**src/rtl/mux_bus_arbiter.sv**
```systemverilog
// Round-robin arbiter driving the select and one-hot grant of a shared 32-bit bus mux,
// with a valid/ready burst handshake. Optional stall watchdog: define ARB_WATCHDOG_EN.
module mux_bus_arbiter #(
    parameter int NUM_REQ   = 32,
    parameter int SEL_W     = 5,
    parameter int MAX_BURST = 4
) (
    input  logic               CLK,
    input  logic               RST,
    input  logic [NUM_REQ-1:0] REQ,
    input  logic [NUM_REQ-1:0] LAST,
    input  logic               OUT_READY,
    output logic [SEL_W-1:0]   SEL,
    output logic [NUM_REQ-1:0] GNT,
    output logic               OUT_VALID,
    output logic               BUSY,
    output logic               TIMEOUT
);

    typedef enum logic [0:0] {
        ST_IDLE  = 1'b0,
        ST_GRANT = 1'b1
    } state_t;

    // Returns {found, index} of the first set request at or after ptr, wrapping at NUM_REQ.
    function automatic logic [SEL_W:0] rr_pick(input logic [NUM_REQ-1:0] req,
                                               input logic [SEL_W-1:0]   ptr);
        logic             found;
        logic [SEL_W-1:0] pick;
        int               idx;
        found = 1'b0;
        pick  = {SEL_W{1'b0}};
        for (int i = 0; i < NUM_REQ; i++) begin
            idx = int'(ptr) + i;
            if (idx >= NUM_REQ) begin
                idx = idx - NUM_REQ;
            end else begin
                idx = idx;
            end
            if (!found && 1'(req >> idx)) begin
                found = 1'b1;
                pick  = SEL_W'(idx);
            end else begin
                found = found;
            end
        end
        return {found, pick};
    endfunction

    state_t             state_q, state_d;
    logic [SEL_W-1:0]   ptr_q, ptr_d;
    logic [SEL_W-1:0]   sel_q, sel_d;
    logic [NUM_REQ-1:0] gnt_q, gnt_d;
    logic               busy_q, busy_d;
    logic [3:0]         cnt_q, cnt_d;

    logic [SEL_W:0]     pick_s;
    logic               req_sel_s;
    logic               last_sel_s;
    logic               valid_s;
    logic               beat_s;
    logic               release_s;
    logic [SEL_W-1:0]   ptr_next_s;

`ifdef ARB_WATCHDOG_EN
    logic [3:0]         stall_q, stall_d;
    logic               timeout_q, timeout_d;
`endif

    assign pick_s     = rr_pick(REQ, ptr_q);
    assign req_sel_s  = 1'(REQ >> sel_q);
    assign last_sel_s = 1'(LAST >> sel_q);
    assign valid_s    = busy_q & req_sel_s;
    assign beat_s     = valid_s & OUT_READY;
    assign ptr_next_s = (sel_q == SEL_W'(NUM_REQ - 1)) ? {SEL_W{1'b0}} : sel_q + SEL_W'(1);

    // Next-state logic: arbitration in IDLE, beat counting and release in GRANT.
    always_comb begin
        state_d   = state_q;
        ptr_d     = ptr_q;
        sel_d     = sel_q;
        gnt_d     = gnt_q;
        busy_d    = busy_q;
        cnt_d     = cnt_q;
        release_s = 1'b0;
`ifdef ARB_WATCHDOG_EN
        stall_d   = stall_q;
        timeout_d = 1'b0;
`endif
        case (state_q)
            ST_IDLE: begin
                if (pick_s[SEL_W]) begin
                    sel_d   = pick_s[SEL_W-1:0];
                    gnt_d   = {{(NUM_REQ-1){1'b0}}, 1'b1} << pick_s[SEL_W-1:0];
                    busy_d  = 1'b1;
                    cnt_d   = 4'd0;
                    state_d = ST_GRANT;
`ifdef ARB_WATCHDOG_EN
                    stall_d = 4'd0;
`endif
                end else begin
                    state_d = ST_IDLE;
                end
            end
            ST_GRANT: begin
                if (!req_sel_s) begin
                    release_s = 1'b1;
`ifdef ARB_WATCHDOG_EN
                end else if (stall_q == 4'd15) begin
                    // Watchdog release behaves like a withdrawal, flagged by TIMEOUT.
                    release_s = 1'b1;
                    timeout_d = 1'b1;
`endif
                end else if (beat_s) begin
                    cnt_d = cnt_q + 4'd1;
                    if (last_sel_s || (cnt_q + 4'd1 == 4'(MAX_BURST))) begin
                        release_s = 1'b1;
                    end else begin
                        release_s = 1'b0;
                    end
                end else begin
                    release_s = 1'b0;
                end
`ifdef ARB_WATCHDOG_EN
                if (beat_s) begin
                    stall_d = 4'd0;
                end else if (valid_s && !OUT_READY) begin
                    stall_d = stall_q + 4'd1;
                end else begin
                    stall_d = stall_q;
                end
`endif
                if (release_s) begin
                    ptr_d   = ptr_next_s;
                    gnt_d   = {NUM_REQ{1'b0}};
                    busy_d  = 1'b0;
                    state_d = ST_IDLE;
                end else begin
                    state_d = ST_GRANT;
                end
            end
            default: begin
                state_d = ST_IDLE;
                gnt_d   = {NUM_REQ{1'b0}};
                busy_d  = 1'b0;
            end
        endcase
    end

    // State registers with synchronous reset; reset abandons any burst in progress.
    always_ff @(posedge CLK) begin
        if (RST) begin
            state_q   <= ST_IDLE;
            ptr_q     <= {SEL_W{1'b0}};
            sel_q     <= {SEL_W{1'b0}};
            gnt_q     <= {NUM_REQ{1'b0}};
            busy_q    <= 1'b0;
            cnt_q     <= 4'd0;
`ifdef ARB_WATCHDOG_EN
            stall_q   <= 4'd0;
            timeout_q <= 1'b0;
`endif
        end else begin
            state_q   <= state_d;
            ptr_q     <= ptr_d;
            sel_q     <= sel_d;
            gnt_q     <= gnt_d;
            busy_q    <= busy_d;
            cnt_q     <= cnt_d;
`ifdef ARB_WATCHDOG_EN
            stall_q   <= stall_d;
            timeout_q <= timeout_d;
`endif
        end
    end

    assign SEL       = sel_q;
    assign GNT       = gnt_q;
    assign BUSY      = busy_q;
    assign OUT_VALID = valid_s;
`ifdef ARB_WATCHDOG_EN
    assign TIMEOUT   = timeout_q;
`else
    assign TIMEOUT   = 1'b0;
`endif

endmodule
```
**config.mk**
```make
export PLATFORM = asap7
export DESIGN_NAME = mux_bus_arbiter
export DESIGN_NICKNAME = d
export VERILOG_FILES = /design/src/rtl/mux_bus_arbiter.sv
export SDC_FILE = /design/constraint.sdc
export NUM_CORES = 1
export LEC_CHECK = 0
export ABC_CLOCK_PERIOD_IN_PS = 560
export BUFFER_PORTS_ARGS = -buffer_cell BUFx2_ASAP7_75t_R
export CAP_MARGIN = 20
export CORE_MARGIN = 2
export CORE_UTILIZATION = 62
export CORNER = BC
export CTS_BUF_LIST = BUFx8_ASAP7_75t_R
export DETAILED_ROUTE_END_ITERATION = 12
export HOLD_SLACK_MARGIN = 6.0
export PLACE_DENSITY = 0.93
export SYNTH_ARGS = -nofsm -noshare
export SYNTH_HDL_FRONTEND = slang
export SYNTH_SLANG_ARGS = --single-unit
```
**constraint.sdc**
```tcl
# times in ps, capacitances in fF
create_clock -name CLK -period 560 [get_ports CLK]
set_input_delay 112 -clock CLK [delete_from_list [all_inputs] [get_ports CLK]]
set_output_delay 112 -clock CLK [all_outputs]
set_load 1 [all_outputs]
```
# [Word level (Yosys, flattened, before mapping)]
# Index checks and enable logic that the tools add are counted.
[totals] register_bits=48 latchBits=0 mem_bits_rw=0 rom_bits=0 output_inout_bits=40 elab_cells=328 memories=0
[op_classes] addsub=65 mul=0 div_mod_pow=0 magnitude_cmp=32 n_eq_ne=6 shift=35 mux=114 bitwise=3 reduce_logical=67
[ops] cell="$mux W32" count=34
[ops] cell="$shr A32 B32 Y1" count=32
[ops] cell="$sub A6 B6 Y7 const B" count=31
[ops] cell="$ge A6 B6 Y1 const B" count=31
[ops] cell="$mux W5" count=33
[ops] cell="$add A5 B5 Y6 const B" count=16
[ops] cell="$pmux W32 S2" count=1
[ops] cell="$shr A32 B5 Y1" count=2
[ops] cell="$add A5 B4 Y6 const B" count=8
[ops] cell="$mux W1" count=40
[ops] cell="$shl A1 B5 Y32 const A" count=1
[ops] cell="$logic_and A1 B1 Y1" count=31
[ops] cell="$logic_not A1 Y1" count=31
[ops] cell="$add A5 B3 Y6 const B" count=4
[ops] cell="$add A5 B2 Y6 const B" count=2
[ops] cell="$mux W4" count=3
[ops] cell="$pmux W4 S2" count=1
[ops] cell="$sub A5 B6 Y7 const B" count=1
[ops] cell="$add A5 B1 Y6 const B" count=1
[ops] cell="$ge A5 B6 Y1 const B" count=1
[ops] cell="$ne A2 B1 Y1 const B" count=3
[ops] cell="$reduce_and A2 Y1" count=3
[ops] cell="$add A5 B1 Y5 const B" count=1
[ops] cell="$eq A5 B5 Y1 const B" count=1
[ops] cell="8 further kinds" count=10

# [Depth between registers and ports, before layout]
# Gate-level depths: netlist of the first run.
[logic_depth] depth_word=100 depth_mapped=19 depth_no_buf=14

# [Worst setup path before layout of the first run]
# Ideal clock, no wire load.
[synth_path] path_type="input to register" startpoint="input REQ[10]" endpoint="register gnt_q[24], in the netlist GNT[24]" setup_time_ps=14.5 arrival_time_ps=452.3 required_ps=545.5 slack_ps=93.2 path_stages=15 cell_sequence="NAND2x1 -> OA211x2 -> OA33x2 -> OA211x2 -> OA21x2 -> AND4x1 -> AND4x2 -> BUFx4f -> AND5x1 -> OR4x1 -> OR5x1 -> AO22x1 -> OR3x2 -> OR4x1 -> OAI21x1"
[synth_between] elab_chain_len=98
[synth_lines] element="from (decl)" line="10" text="input logic [NUM_REQ-1:0] REQ,"
[synth_lines] element="$shr A32 B32 Y1" line="40" text="if (!found && 1'(req >> idx)) begin"
[synth_lines] element="$mux W1" line="40"
[synth_lines] element="$logic_not A1 Y1" line="40"
[synth_lines] element="$logic_and A1 B1 Y1" line="40"
[synth_lines] element="$mux W1" line="40"
[synth_lines] element="$logic_not A1 Y1" line="40"
[synth_lines] element="$logic_and A1 B1 Y1" line="40"
[synth_lines] element="$mux W1" line="40"
[synth_lines] element="[... 82 more ...]"
[synth_lines] element="$logic_and A1 B1 Y1" line="40"
[synth_lines] element="$mux W1" line="40"
[synth_lines] element="$logic_not A1 Y1" line="40"
[synth_lines] element="$logic_and A1 B1 Y1" line="40"
[synth_lines] element="$mux W5" line="40"
[synth_lines] element="$shl A1 B5 Y32" line="94" text="gnt_d = {{(NUM_REQ-1){1'b0}}, 1'b1} << pick_s[SEL_W-1:0];"
[synth_lines] element="$mux W32" line="92" text="if (pick_s[SEL_W]) begin"
[synth_lines] element="$pmux W32 S2" line="90" text="case (state_q)"
[synth_lines] element="to (signal assigned)" line="156" text="gnt_q <= {NUM_REQ{1'b0}};"
[synth_lines] element="to (signal assigned)" line="167" text="gnt_q <= gnt_d;"
[synth_lines] element="to (decl)" line="53" text="logic [NUM_REQ-1:0] gnt_q, gnt_d;"
# Parallel ways exist; a longest one is shown, timed or not. The select of a mux whose other input is x is not followed.
# A chain may end at the register's enable or synchronous reset.

# [Final worst setup path of the first run]
[layout_path] startpoint="register ptr_q[1]" endpoint="register gnt_q[27], in the netlist GNT[27]"
[layout_between] elab_chain_len=100
[layout_lines] element="from (decl)" line="51" text="logic [SEL_W-1:0] ptr_q, ptr_d;"
[layout_lines] element="from (signal assigned)" line="154" text="ptr_q <= {SEL_W{1'b0}};"
[layout_lines] element="from (signal assigned)" line="165" text="ptr_q <= ptr_d;"
[layout_lines] element="branches (longest 100 deep; another with $sub A6 B6 Y7)"
# Parallel ways; which one is timed is not known. The select of a mux whose other input is x is not followed.

==> impl_results.md, run 1 <==
* Post-CTS sizing at 0
* Slew headroom at 56.91%
* Slew Limit Fails at 0
* CTS tree: built
* R2r startpoint: ptr_q[1]
* ANT nets after route at 0
* Grt ovf at 0
* CTS buffer count at 5
* Setup repair after global routing missed its margin: no
* Initial core utilization at 63.79%
* Clk_skew at 3.097 ps
* Initial drt markers at 468
* CP max FO at 24
* Reg2Reg Depth at 14
* Hold depth at 1
* GRT Resource Usage Total at 12.47%
* Vias per Instance at 9.299
* Critical path's slowest cell: DFFHQNx2
* CP peak stage delay at 68 ps
* H-tree depth at 2
* Detailed Routing Iterations Pass 1 at 4
* WP data required at 584 ps
* Final instance area at 130.9 sq um
* Crit path DAT at 573 ps
* Count leader, synth: INVx1
* Fin util at 67.71%
* Final worst setup slack at 10.79 ps
* Share of cells above drive strength 1 at 41.34%
* Largest area contributor in the netlist: DFFHQNx1
* Final WL at 3601 um
* Core area at 193.3 sq um
* CP Class: register to register
* Largest net degree at the start of global routing at 51
* Placer congestion estimate at 0.7006
* Max Clk Rate at 1821 MHz
* Register area share after synthesis at 11.35%
* Setup bufs post-CTS at 0
* Net count reported at finish at 1,261
* Area growth syn-to-layout at 6.135%
* Period utilization at 98.07%
* # IOs at 107
* Max Cap Violations at 0
* Avg Inst Size Synth at 0.1092 sq um
* YS warnings at 1
* CP startpoint: ptr_q[1]
* Clock latency on the worst-skew pair at 38 ps
* Vias in the first global route at 10,158
* Worst hold path class: register to register
* Outcome: completed
* Wire length on M3 at 1721 um
* Most Frequent Cell on Critical Path: AND4x1
* Synthesized Nets at 1,196
* CP endpoint kind: register
* M2 Wirelength at 988 um
* Mapped cell area at 123.3 sq um
* Final hold vios at 0
* Post-synthesis async set-or-reset flop share at 0%
* DR WL/cell at 2.776 um
* Longest Clk Path Bufs at 2
* Mapped Cells at 1,129
* Post-synthesis cell type count at 51
* Drt drc at 0
* Worst-Margin Slew at 137.9 ps
* Synth top cells by count: 104 x INVx1, 102 x OA211x2, 81 x NAND2x1
* Clk sinks at 48
* Routed vias at 12,061
* Main flop type after synthesis: DFFHQNx1
* Inserted Diodes at 0
* DP HPWL at 2929 um
* Die Area at 327.8 sq um
* Clock transition at path regs at 13 ps
* Synth top area cells: DFFHQNx1 11%, OA211x2 9.6%, OA21x2 6.0%
* Seq cells post-synth at 48
* Setup TNS at 0 ps
* Horiz. Die Dim at 18.10 um
* Critical path, cell by cell: BUFx3 > AND2x2 > XNOR2x2 > NOR2x1 > AOI22x1 > AND3x1 > AND4x2 > AND4x1 > AND4x1 > AO221x1 > AOI221x1 > AO31x2 > OR3x1 > OAI22x1
* Yosys top cell area share at 11.35%
* Crit path launch type: register
* Port Buffers at 105
* Dpl ws at 31.44 ps
* Post-DP Area at 129.7 sq um
* CTS hold repair buffers at 0
* Routed wire length on M4 at 657 um
* Root Buffer: BUFx8
* Post-route minimum period at 549.2 ps
* Die Y-Extent at 18.10 um
* First-pass GRT wire length at 5334 um
* Worst hold start: GNT[1]
* Setup violators final at 0
* FP Rows at 51
==> worst max-delay path, delay by kind of cell (launching register included) <==
kind,cells,cell delay (ps)
AND/OR/NAND/NOR,7,255
AO/OA/AOI/OAI,5,116
flip-flops,1,68
buffers and inverters,1,41
XOR/XNOR,1,40
==> sequential cells by signal, summed over array words and instances, names as in the netlist <==
signal,cells
GNT,32
ptr_q,5
BUSY,1
SEL,5
state_q,1
cnt_q,4
==> routing by layer <==
layer	share of wire, %	vias up	GRT usage, %
M1	-	4356	-
M2	27	6010	26.05
M3	48	1441	26.10
M4	18	242	3.811
M5	6.1	8	4.106
M6	0.11	4	0.07498
M7	0.25	-	0.3125
==> per-stage QoR <==
step | hold WS, ps | cells
after floorplan | 34.02 | 1129
after global placement | 35.17 | 1289
after detailed placement | 35.37 | 1289
after CTS | 35.59 | 1297
after global routing | 36.59 | 1297
final | 35.59 | 1297
==> layout make-up <==
class                   count  area (sq um)
multi-input cells         908         98.58
clock buffers               6         1.050
repair buffers            125         9.462
tie cells                   1       0.04374
flip-flops and latches     48         14.01
inverters                 105         4.607
well taps                 102         2.974
clock inverters             2        0.1750
fillers                   923         62.43
==> final timing paths <==
kind	endpoint	slack, ps
worst min register to register	GNT[1]	36
worst min-delay path	GNT[1]	36
worst max register to register	GNT[27]	11
worst max-delay path	GNT[27]	11
==> kinds of logic after synthesis <==
family | after synthesis | synth area share, %
xor gates and xnor gates | 38 | 4.977
buffers and inverters | 172 | 8.689
other | 1 | 0.03547
AOI/OAI and AO/OA | 431 | 41.41
DFF | 48 | 11.35
and+or+nand+nor | 439 | 33.54
==> layout by cell type (no fill, tap or decap), drive strengths merged <==
master,Yosys,layout
OR2,35,35
TIELO,1,1
NAND2,83,83
AO22,24,24
BUF,67,131
AO33,2,2
NAND3,5,5
AND4,29,29
NOR3,8,8
OA21,72,72
OAI22,24,24
XNOR2,32,32
AOI22,16,16
AND2,72,72
OA22,2,2
OAI21,55,55
AO31,3,3
AO211,4,4
AND3,42,42
AO32,28,28
OA31,2,2
OR3,82,82
INV,105,107
OA211,102,102
AOI221,2,2
AOI211,3,3
OR4,21,21
DFFHQN,48,48
OR5,8,8
AND5,8,8
AO21,64,64
AOI21,6,6
XOR2,6,6
OA33,14,14
AO221,8,8
NOR2,46,46
Power of run 1 is not shown: default switching activity piles up to over one toggle a cycle in this logic, so the estimate is an artifact.
==> run 2: changes to the inputs <==
CAP_MARGIN = unset   (was 20)
PLACE_DENSITY = unset   (was 0.93)
PLACE_DENSITY_LB_ADDON = 0.05   (was unset)
SLEW_MARGIN = 10   (was unset)
==> run 2 against run 1 <==
Utilization rose by 0.23 points. Critical path depth unchanged. Sequential cell count did not move. Fmax grew 1.4%. Cell count barely moved. First-iteration DRC count down 15%. Via count shrank 0.80%. Die area stayed put. Critical endpoint is now GNT[15].
==> impl_results.md, run 2 (synthesis results as in run 1) <==
* Outcome: completed
* Clk sinks at 48 (unchanged)
* Max FFs per register at 32 (unchanged)
* H-tree depth at 2 (unchanged)
* Worst hold path class: register to register
* Largest net degree at the start of global routing at 62 (+22%)
* Vias per Instance at 9.218 (-0.87%)
* Multi-input gate area at 98.58 sq um (unchanged)
* GRT Resource Usage Total at 12.70% (+0.23 points)
* CTS buffer count at 5 (unchanged)
* Most frequent cells in the layout: 105 x BUFx2, 104 x INVx1, 102 x OA211x2, 81 x NAND2x1, 78 x OR3x1
* Setup TNS at 0 ps (unchanged)
* Post-route minimum period at 541.8 ps (-7.390 ps)
* Die Area at 327.8 sq um (unchanged)
* Area growth syn-to-layout at 6.491%
* Crit path DAT at 566 ps (-7 ps)
* Vias in the first global route at 9,970 (-1.9%)
* Placer congestion estimate at 0.6457 (-7.8%)
* CP max FO at 24 (unchanged)
* CTS tree: built
* Clock latency on the worst-skew pair at 38 ps (about the same)
* Drt drc at 0 (unchanged)
* Port Buffers at 105 (unchanged)
* First-pass GRT wire length at 5404 um (+1.3%)
* Horiz. Die Dim at 18.10 um (unchanged)
* Most common cell after layout, fill and taps aside: BUFx2
* Clock transition at path regs at 15 ps (+2 ps)
* Clk_skew at 2.972 ps (-0.1247 ps)
* Root Buffer: BUFx8
* Period utilization at 96.75% (-1.3 points)
* Worst-Margin Slew at 105.9 ps (-32.00 ps)
* Share of cells above drive strength 1 at 41.39% (+0.049 points)
* ANT nets after route at 0 (unchanged)
* DR WL/cell at 2.808 um (+1.1%)
* Net count reported at finish at 1,262 (+0.079%)
* Post-CTS sizing at 0 (unchanged)
* CP endpoint kind: register
* Initial drt markers at 399 (-15%)
* Register Area at 14.01 sq um (unchanged)
* CTS hold repair buffers at 0 (unchanged)
* Routed vias at 11,965 (-0.80%)
* Setup repair after global routing missed its margin: no
* Final WL at 3645 um (+1.2%)
* Crit path launch type: register
* WP data required at 584 ps (about the same)
* Slew headroom at 66.91% (+10 points)
* Setup violators final at 0 (unchanged)
* Max Cap Violations at 0 (unchanged)
* Slew Limit Fails at 0 (unchanged)
* DP HPWL at 3010 um (+2.8%)
* # IOs at 107 (unchanged)
* Fillers at 1,129 (+22%)
* Initial core utilization at 63.79% (unchanged)
* FP Rows at 51 (unchanged)
* CP Class: register to register
* Core area at 193.3 sq um (unchanged)
* Final hold vios at 0 (unchanged)
* Setup bufs post-CTS at 0 (unchanged)
* Inserted Diodes at 0 (unchanged)
* Die Y-Extent at 18.10 um (unchanged)
* Max Clk Rate at 1846 MHz (+1.4%)
* Grt ovf at 0 (unchanged)
* Detailed Routing Iterations Pass 1 at 4 (unchanged)
* Longest Clk Path Bufs at 2 (unchanged)
[run 2: cell types whose count changed in the layout (fill, tap and decap cells not counted), sizes merged]
cell     change
CKINVDC      +1
[run 2: layout make-up]
class / count / area share (%)
Clock buffer: 5 / 0.6661
Sequential cell: 48 / 10.67
Timing Repair Buffer: 126 / 7.449
Tie cell: 1 / 0.03330
Clock inverter: 3 / 0.3552
Tap cell: 102 / 2.265
Multi-Input combinational cell: 908 / 75.06
Inverter: 105 / 3.508
[run 2: critical path, stage by stage (launching register included)]
cell	delay, ps
DFFHQNx1	64
BUFx6f	29
INVx1	28
XNOR2x2	45
NOR2x1	31
AOI22x1	32
AND3x1	31
AND4x2	52
AND4x1	44
BUFx3	21
AO31x2	28
INVx1	19
OR3x1	24
BUFx3	38
OAI22x1	18
[run 2: final timing paths]
path	start	endpoint	slack (ps)	depth (start not counted)
max	ptr_q[2]	GNT[15]	18	14
min	GNT[25]	GNT[25]	35	1
min reg2reg	GNT[25]	GNT[25]	35	1
max reg2reg	ptr_q[2]	GNT[15]	18	14
[run 2: metrics by stage]
stage          cell area, sq um  std cells  setup WS, ps  util [%]  hold WS (ps)
3_3_place_gp              130.0       1290         35.11     67.24         34.95
3_5_place_dp              130.0       1290         33.18     67.24         35.09
4_1_cts                   131.3       1298         38.35     67.93         35.32
6_report                  131.3       1298         18.18     67.93         35.16
5_1_grt                   131.3       1298         12.63     67.93         36.01
2_1_floorplan             123.3       1129         93.20         -         34.02
[run 2: routing by layer]
metal,global-route usage (%),routed length [um],up-vias
M1,-,-,4360
M2,29.10,1176,6268
M3,25.03,1679,1169
M4,3.943,600,166
M5,3.513,188,2
M6,0,0,0
M7,0,0,-
Power of run 2 is left out for the same reason.
==> run 3: changes to the inputs <==
ABC_CLOCK_PERIOD_IN_PS = 540   (was 560)
CTS_CLUSTER_SIZE = 25   (was unset)
clock period = 540 ps   (was 560 ps; I/O delays follow)
==> run 3 against run 2 <==
Die area unchanged. Routed wire length up 0.25%. Via count up 0.94%. Global-route usage about the same. Clock skew down 0.40 ps. Non-clock buffer count up 10. Utilization up 0.32 points.
==> impl_results.md, run 3 (synthesis results as in run 1) <==
* Inserted Diodes at 0 (unchanged)
* Crit path DAT at 551 ps (-15 ps)
* Initial drt markers at 338 (-15%)
* Dpl ws at 23.37 ps (-9.811 ps)
* Largest net degree at the start of global routing at 42 (-32%)
* CTS hold repair buffers at 0 (unchanged)
* DP HPWL at 3029 um (+0.62%)
* CP endpoint kind: register
* Slew Limit Fails at 0 (unchanged)
* Horiz. Die Dim at 18.10 um (unchanged)
* Crit path launch type: register
* Longest Clk Path Bufs at 2 (unchanged)
* Initial core utilization at 63.79% (unchanged)
* GRT Resource Usage Total at 12.65% (-0.046 points)
* Setup bufs post-CTS at 0 (unchanged)
* Reg2Reg Depth at 14 (unchanged)
* Root Buffer: BUFx8
* Die Area at 327.8 sq um (unchanged)
* Die Y-Extent at 18.10 um (unchanged)
* Clock latency on the worst-skew pair at 38 ps (about the same)
* R2r startpoint: ptr_q[0]
* Setup TNS at 0 ps (unchanged)
* Most common cell after layout, fill and taps aside: BUFx2
* Clk sinks at 48 (unchanged)
* Max Clk Rate at 1900 MHz (+2.9%)
* CP Class: register to register
* Worst hold path class: register to register
* Core area at 193.3 sq um (unchanged)
* Placer congestion estimate at 0.6801 (+5.3%)
* Hold depth at 1 (unchanged)
* # IOs at 107 (unchanged)
* Outcome: completed
* Worst-Margin Slew at 109.9 ps (+4.009 ps)
* Vias in the first global route at 9,981 (+0.11%)
* CTS buffer count at 5 (unchanged)
* WHS Endpoint: GNT[0]
* Wire length on M3 at 1632 um (-2.8%)
* Post-CTS sizing at 0 (unchanged)
* Hold_ws at 35.54 ps (+0.3846 ps)
* Net count reported at finish at 1,272 (+0.79%)
* Routed vias at 12,077 (+0.94%)
* Share of cells above drive strength 1 at 41.83% (+0.44 points)
* Slew headroom at 65.65% (-1.3 points)
* H-tree depth at 2 (unchanged)
* WP data required at 564 ps (-20 ps)
* Period utilization at 97.47% (+0.72 points)
* Area growth syn-to-layout at 6.987%
* Reg-to-reg slack, setup at 14 ps (-5 ps)
* Drt drc at 0 (unchanged)
* Grt ovf at 0 (unchanged)
* Clock transition at path regs at 14 ps (about the same)
* Clk_skew at 2.576 ps (-0.3964 ps)
* Setup repair after global routing missed its margin: no
* First-pass GRT wire length at 5360 um (-0.81%)
* M2 Wirelength at 1184 um (+0.68%)
* DR WL/cell at 2.796 um (-0.44%)
* Final worst setup slack at 13.67 ps (-4.515 ps)
* FP Rows at 51 (unchanged)
* Final WL at 3654 um (+0.25%)
* Final hold vios at 0 (unchanged)
* Max Cap Violations at 0 (unchanged)
* Detailed Routing Iterations Pass 1 at 4 (unchanged)
* Vias per Instance at 9.240 (+0.24%)
* Port Buffers at 105 (unchanged)
* Reg2reg end: GNT[27]
* Setup violators final at 0 (unchanged)
* CTS tree: built
* Most frequent cells in the layout: 105 x BUFx2, 104 x INVx1, 102 x OA211x2, 81 x NAND2x1, 78 x OR3x1
* CP max FO at 41 (+71%)
* Worst hold start: GNT[0]
* Fin util at 68.25% (+0.32 points)
* Post-route minimum period at 526.3 ps (-15.49 ps)
* Routed wire length on M4 at 612 um (+2.0%)
* Max FFs per register at 32 (unchanged)
* ANT nets after route at 0 (unchanged)
## run 3: cell types whose count changed in the layout (fill, tap and decap cells not counted)
| cell | previous run | this run |
|---|---|---|
| BUFx3 | 16 | 25 |
| BUFx6f | 5 | 6 |
| CKINVDCx5p33 | 1 | 0 |
| INVx2 | 1 | 2 |
| INVx3 | 2 | 0 |
| INVx4 | 0 | 1 |
## run 3: final cells by class
class / instances / area, sq um
fill: 1160 / 61.38
tie: 1 / 0.04374
multi-input combinational: 908 / 98.58
clock buffer: 5 / 0.8748
timing repair buffer: 136 / 10.72
inverter: 105 / 4.607
tap: 102 / 2.974
clock inverter: 2 / 0.1458
sequential: 48 / 14.01
## run 3: worst max-delay path: stages (launching register included)
cell      delay [ps]
DFFHQNx1          41
BUFx6f            25
OR3x1             49
XNOR2x2           45
OA21x2            27
OA22x2            22
AND4x1            34
AND4x2            49
AND4x1            45
AND4x1            32
AO221x1           24
AOI221x1          12
AO31x2            37
OR3x1             33
OAI22x1           13
## run 3: worst max path at each step
stage	end	depth (start not counted)	slack, ps	start
after floorplan	GNT[24]	15	77	REQ[10]
after global placement	GNT[26]	15	28	REQ[22]
after detailed placement	GNT[27]	15	23	REQ[22]
after CTS	GNT[26]	15	27	ptr_q[1]
after global routing	GNT[26]	15	7	ptr_q[1]
final	GNT[27]	14	14	ptr_q[0]
## run 3: stage by stage
step	cells	cell area, sq um
final	1307	131.9
after floorplan	1129	123.3
after CTS	1307	131.9
after global routing	1307	131.9
after detailed placement	1300	130.9
after global placement	1300	130.9
## run 3: per-layer routing
metal,up-vias,track usage [%]
M6,2,0
M1,4377,-
M4,202,4.388
M3,1257,24.23
M7,-,0.03472
M5,4,4.255
M2,6235,28.75
Power of run 3 is left out for the same reason.
